**src/rtl/ocp_pkg.sv**
```systemverilog
// ocp_pkg: OCP command, response and slave-state encodings shared by master and slave
package ocp_pkg;
    typedef enum logic [2:0] {
        CMD_IDLE = 3'd0,
        CMD_WR   = 3'd1,
        CMD_RD   = 3'd2,
        CMD_RDEX = 3'd3,
        CMD_RDL  = 3'd4,
        CMD_WRNP = 3'd5,
        CMD_WRC  = 3'd6,
        CMD_BCST = 3'd7
    } ocp_cmd_e;
    typedef enum logic [1:0] {
        RESP_NULL = 2'd0,
        RESP_DVA  = 2'd1,
        RESP_FAIL = 2'd2,
        RESP_ERR  = 2'd3
    } ocp_resp_e;
    typedef enum logic [1:0] {
        S_IDLE   = 2'd0,
        S_WAIT   = 2'd1,
        S_ACCEPT = 2'd2,
        S_RESP   = 2'd3
    } slave_state_e;
endpackage

```
**src/rtl/ocp_slave_regfile.sv**
```systemverilog
// ocp_slave_regfile: byte register file, synchronous write and clear, combinational read
module ocp_slave_regfile #(
    parameter int DATA_WIDTH = 8,
    parameter int DEPTH_LOG2 = 4
) (
    input  logic                  Clk,
    input  logic                  reset,
    input  logic                  we,
    input  logic [DEPTH_LOG2-1:0] addr,
    input  logic [DATA_WIDTH-1:0] wdata,
    output logic [DATA_WIDTH-1:0] rdata
);
    logic [DATA_WIDTH-1:0] mem [2**DEPTH_LOG2];
    assign rdata = mem[addr];
    always_ff @(posedge Clk) begin
        if (reset)
            mem <= '{default: '0};
        else if (we)
            mem[addr] <= wdata;
    end
endmodule

```
**src/rtl/ocp_slave_fsm.sv**
```systemverilog
// ocp_slave_fsm: OCP request/response slave with delayed accept over a local register file
module ocp_slave_fsm
    import ocp_pkg::*;
#(
    parameter int                    ADDR_WIDTH   = 64,
    parameter int                    DATA_WIDTH   = 8,
    parameter int                    DEPTH_LOG2   = 4,
    parameter logic [ADDR_WIDTH-1:0] BASE_ADDR    = '0,
    parameter int                    ACCEPT_DELAY = 0
) (
    input  logic                  Clk,
    input  logic                  reset,
    input  logic                  EnableClk,
    input  logic [2:0]            MCmd,
    input  logic [ADDR_WIDTH-1:0] MAddr,
    input  logic [DATA_WIDTH-1:0] MData,
    output logic                  SCmdAccept,
    output logic [1:0]            SResp,
    output logic [DATA_WIDTH-1:0] SData,
    output logic                  err
);
    slave_state_e          state;
    logic [3:0]            cnt;
    logic                  hit, we, ok, silent;
    logic [DATA_WIDTH-1:0] rd_data;
    assign hit    = MAddr[ADDR_WIDTH-1:DEPTH_LOG2] == BASE_ADDR[ADDR_WIDTH-1:DEPTH_LOG2];
    assign ok     = hit && (MCmd == CMD_WR || MCmd == CMD_WRNP || MCmd == CMD_RD);
    assign silent = MCmd == CMD_WR || MCmd == CMD_IDLE;
    assign we     = EnableClk && state == S_ACCEPT && hit && (MCmd == CMD_WR || MCmd == CMD_WRNP);
    ocp_slave_regfile #(
        .DATA_WIDTH(DATA_WIDTH),
        .DEPTH_LOG2(DEPTH_LOG2)
    ) u_regfile (
        .Clk  (Clk),
        .reset(reset),
        .we   (we),
        .addr (MAddr[DEPTH_LOG2-1:0]),
        .wdata(MData),
        .rdata(rd_data)
    );
    always_ff @(posedge Clk) begin
        if (reset) begin
            state      <= S_IDLE;
            cnt        <= '0;
            SCmdAccept <= 1'b0;
            SResp      <= RESP_NULL;
            SData      <= '0;
            err        <= 1'b0;
        end else if (EnableClk) begin
            SCmdAccept <= 1'b0;
            SResp      <= RESP_NULL;
            SData      <= '0;
            err        <= 1'b0;
            case (state)
                S_WAIT: begin
                    if (MCmd == CMD_IDLE) begin
                        state <= S_IDLE;
                        err   <= 1'b1;
                    end else if (cnt == 4'd1) begin
                        state      <= S_ACCEPT;
                        SCmdAccept <= 1'b1;
                    end else
                        cnt <= cnt - 4'd1;
                end
                S_ACCEPT: begin
                    // IDLE at the execute edge is a withdrawn request: flag it, no response
                    state <= silent ? S_IDLE : S_RESP;
                    err   <= !ok;
                    SResp <= silent ? RESP_NULL : MCmd == CMD_WRC ? RESP_FAIL : ok ? RESP_DVA : RESP_ERR;
                    SData <= (hit && MCmd == CMD_RD) ? rd_data : '0;
                end
                default: begin
                    if (MCmd != CMD_IDLE) begin
                        state      <= ACCEPT_DELAY == 0 ? S_ACCEPT : S_WAIT;
                        SCmdAccept <= ACCEPT_DELAY == 0;
                        cnt        <= 4'(ACCEPT_DELAY);
                    end else
                        state <= S_IDLE;
                end
            endcase
        end
    end
endmodule

```
**config.mk**
```make
export PLATFORM = asap7
export DESIGN_NAME = ocp_slave_fsm
export DESIGN_NICKNAME = d
export VERILOG_FILES = /design/src/rtl/ocp_pkg.sv /design/src/rtl/ocp_slave_regfile.sv /design/src/rtl/ocp_slave_fsm.sv
export SDC_FILE = /design/constraint.sdc
export NUM_CORES = 1
export LEC_CHECK = 0
export BUFFER_PORTS_ARGS = -buffer_cell BUFx2_ASAP7_75t_R
export CAP_MARGIN = 10
export CORE_AREA = 1.2 1.2 15 15.2
export CORNER = TC
export CTS_BUF_LIST = BUFx16f_ASAP7_75t_R
export CTS_CLUSTER_SIZE = 14
export DETAILED_ROUTE_END_ITERATION = 8
export DIE_AREA = 0 0 16.2 16.4
export PLACE_DENSITY = 0.87
export SETUP_SLACK_MARGIN = 30.0
export SYNTH_ARGS = -nofsm -noshare
export SYNTH_HDL_FRONTEND = slang
export SYNTH_SLANG_ARGS = --single-unit
```
**constraint.sdc**
```tcl
# times in ps, capacitances in fF
create_clock -name Clk -period 443 [get_ports Clk]
set_input_delay 88.6 -clock Clk [delete_from_list [all_inputs] [get_ports Clk]]
set_output_delay 88.6 -clock Clk [all_outputs]
set_load 2 [all_outputs]
```
==> impl_results.md <==
* Core Footprint at approximately 190 sq um
* CP cell instances: BUFx2 -> OR4x1 -> OR5x1 -> NOR3x2 -> BUFx24 -> NAND3x1 -> AO21x1
* Syn Inst Count at approximately 990
* Clock Skew at 11.3 ps
* Synthesis-stage register bit count at ~150
* Gpl congestion at 0.568
* Max cap viols at 0
* Vias in the first global route at 8365
* H-tree level count at 4
* Nets at approximately 1100
* Crit path from: MAddr[63]
* Final period util at roughly 82%
* DP HPWL at 1710 um
* Worst Path Arrival at 414 ps
* Fin. Hold Viols at 0
* Worst-Margin Slew at 187 ps
* Yosys warning count at 1
* Setup violations, final at 0
* Post-route ant nets at 0
* Final instance area at about 130 sq um
* CP top delay family: simple AND/OR/NAND/NOR gates
* Layout cell share with drive strength beyond 1 at a little under 30%
* Buffer and inverter count on the worst path at 2
* CP max stage cell: OR5x1
* Commonest non-fill, non-tap cell in the layout: DFFHQNx1
* Worst EP required at 492 ps
* Drt pass-1 iters at 6
* Wire per inst at between 2 and 2.5 um
* Peak VDD IR at roughly 3.8 mV
* Setup crit end kind: flop
* Worst-path clk slew at approximately 12 ps
* Cell Area, Synth at between 100 and 150 sq um
* Total negative slack at 0 ps
* Status: complete, no violations
* Critical R2R Launch: state[1]
* PwrDens at roughly 7400 nW/um^2
* HP Class: reg -> reg
* Leak pwr at about 0.12 uW
* Gr usage total at between 10 and 15%
* Area Growth Syn to Fin at 9.64%
* First DRT Iteration DRCs at roughly 450
* Syn Nets at approximately 1100
* Routed Wire Length at about 2700 um
* Vias/cell at between 8 and 9
* Number of port buffers at 89
* Synth cell types at 34
* Type of origin of the critical path: input port
* Vias at roughly 9000
* DRC violations left at 0
* Die area at around 270 sq um
* Clock latency at the later pin of the worst-skew pair at ~66 ps
* Die width at approximately 16 um
* Inserted Diodes at 0
* Crit Path Class: in -> reg
* Slew margin rel. at a little over two fifths
* DIE HEIGHT at around 16 um
* Crit-path max FO at between 100 and 150
* Number of clock sinks at between 100 and 150
* Most frequent cells in the layout: DFFHQNx1 (146), NOR2x1 (140), AND4x1 (136)
* Sequential-to-total area share from yosys stat at between 30% and 40%
* Clock Tree Root: BUFx16f
* CTS tree: done
* Start point of the worst min-delay path: SResp[1]
* I/O Pins at 90
* Initial core utilization at between 60% and 70%
* Setup bufs post-CTS at 0
* Largest net degree at the start of global routing at ~140
* Final min period at ~360 ps
* First-pass GRT wire length at around 4200 um
* Post-place instance area at about 130 sq um
* M4 WL at between 300 and 400 um
* Max Root-Sink Buffers at 2
* Global route total overflow at 0
* Post-CTS sizing at 0
* Final Max Slew Viols at 0
* Slowest stage delay, CP at around 61 ps
* Routed M2 length at roughly 930 um
* # hold bufs at CTS at 0
* Placement Rows at 51
* Fmax at ~2700 MHz
* RSZ-0062 raised after global routing: false
* Cts bufs inserted at 17
* Routed wl M3 at between 1000 and 1500 um
* Post-synthesis area per instance at 0.123 sq um
[final cells by class]
type                    instances  area (sq um)
flip-flops and latches        146          42.6
fillers                       922          55.4
clock buffers                  20          6.42
inverters                      91          3.98
clock inverters                11         0.860
well taps                     102          2.97
repair buffers                102          8.86
multi-input cells             666          67.8
[tightest hold or removal path, cell delays in order (launching register included)]
cell      delay, ps
DFFHQNx1         47
INVx1            10
AO32x1           20
[worst paths after layout]
kind	to	slack, ps	cells past startpoint
setup / recovery	u_regfile.mem[57]	78	7
hold / removal	SResp[1]	65	2
setup reg to reg	u_regfile.mem[57]	87	6
hold reg to reg	SResp[1]	65	2
[report_power, final]
part           switching [uW]  internal (uW)  leakage (uW)
clock                     182            318        0.0112
combinational            48.3           36.8        0.0798
sequential               2.38            397        0.0320
[state kept, by name, indices dropped and copies added (netlist names)]
| name | count |
|---|---|
| u_regfile.mem | 128 |
| SResp | 2 |
| state | 2 |
| SCmdAccept | 1 |
| cnt | 4 |
| err | 1 |
| SData | 8 |
[cells by family after synthesis]
| logic type | after synthesis | synth area share [%] |
|---|---|---|
| simple gates | 431 | 35.3 |
| flops | 146 | 35.0 |
| buf+inv | 181 | 9.33 |
| compound gates | 234 | 20.2 |
| xor+xnor | 1 | 0.132 |
[layer usage]
metal,vias up,part of all wire [%],global-route usage [%]
M3,717,50,24.9
M5,0,1.9,2.25
M2,4898,35,27.7
M6,0,0,0
M1,3565,-,-
M7,-,0,0
M4,50,13,4.25
[stage by stage]
stage | power, uW | cells | hold WS, ps | worst slack [ps] | utilization (%)
after floorplan | 474 | 993 | 66.8 | 111 | -
after global placement | 492 | 1106 | 63.5 | 68.7 | 66.6
after detailed placement | 493 | 1106 | 65.1 | 67.1 | 66.6
after CTS | 982 | 1137 | 65.5 | 105 | 70.4
after global routing | 1000 | 1138 | 66.9 | 88.6 | 70.7
final | 985 | 1138 | 65.2 | 78.1 | 70.7
[Yosys cell counts]
| cell | instances | area (sq um) |
|---|---|---|
| AND5x1 | 1 | 0.117 |
| OA33x2 | 16 | 2.33 |
| AO21x1 | 95 | 8.31 |
| NAND3x1 | 5 | 0.802 |
| NOR2x1 | 140 | 12.2 |
| BUFx2 | 78 | 5.69 |
| OAI22x1 | 1 | 0.146 |
| OR3x1 | 7 | 0.612 |
| AOI211x1 | 1 | 0.175 |
| AO22x1 | 8 | 1.05 |
| BUFx3 | 5 | 0.437 |
| OR4x1 | 15 | 1.53 |
| OAI21x1 | 1 | 0.117 |
| AOI22x1 | 1 | 0.146 |
| BUFx4f | 2 | 0.233 |
| BUFx6f | 2 | 0.292 |
| DFFHQNx1 | 146 | 42.6 |
| OA21x2 | 6 | 0.612 |
| OA211x2 | 66 | 7.70 |
| AOI21x1 | 2 | 0.233 |
| NAND3x2 | 12 | 3.50 |
| NOR3x2 | 1 | 0.292 |
| OR5x1 | 2 | 0.233 |
| BUFx10 | 1 | 0.204 |
| OR2x2 | 4 | 0.350 |
| AO21x2 | 36 | 3.67 |
| BUFx12f | 2 | 0.525 |
| AND2x2 | 29 | 2.54 |
| XNOR2x2 | 1 | 0.160 |
| AND4x1 | 136 | 13.9 |
| INVx1 | 91 | 3.98 |
| AO32x1 | 1 | 0.117 |
| AND3x1 | 10 | 0.875 |
| NAND2x1 | 69 | 6.04 |
No activity file was read; power rests on OpenSTA's default activity.
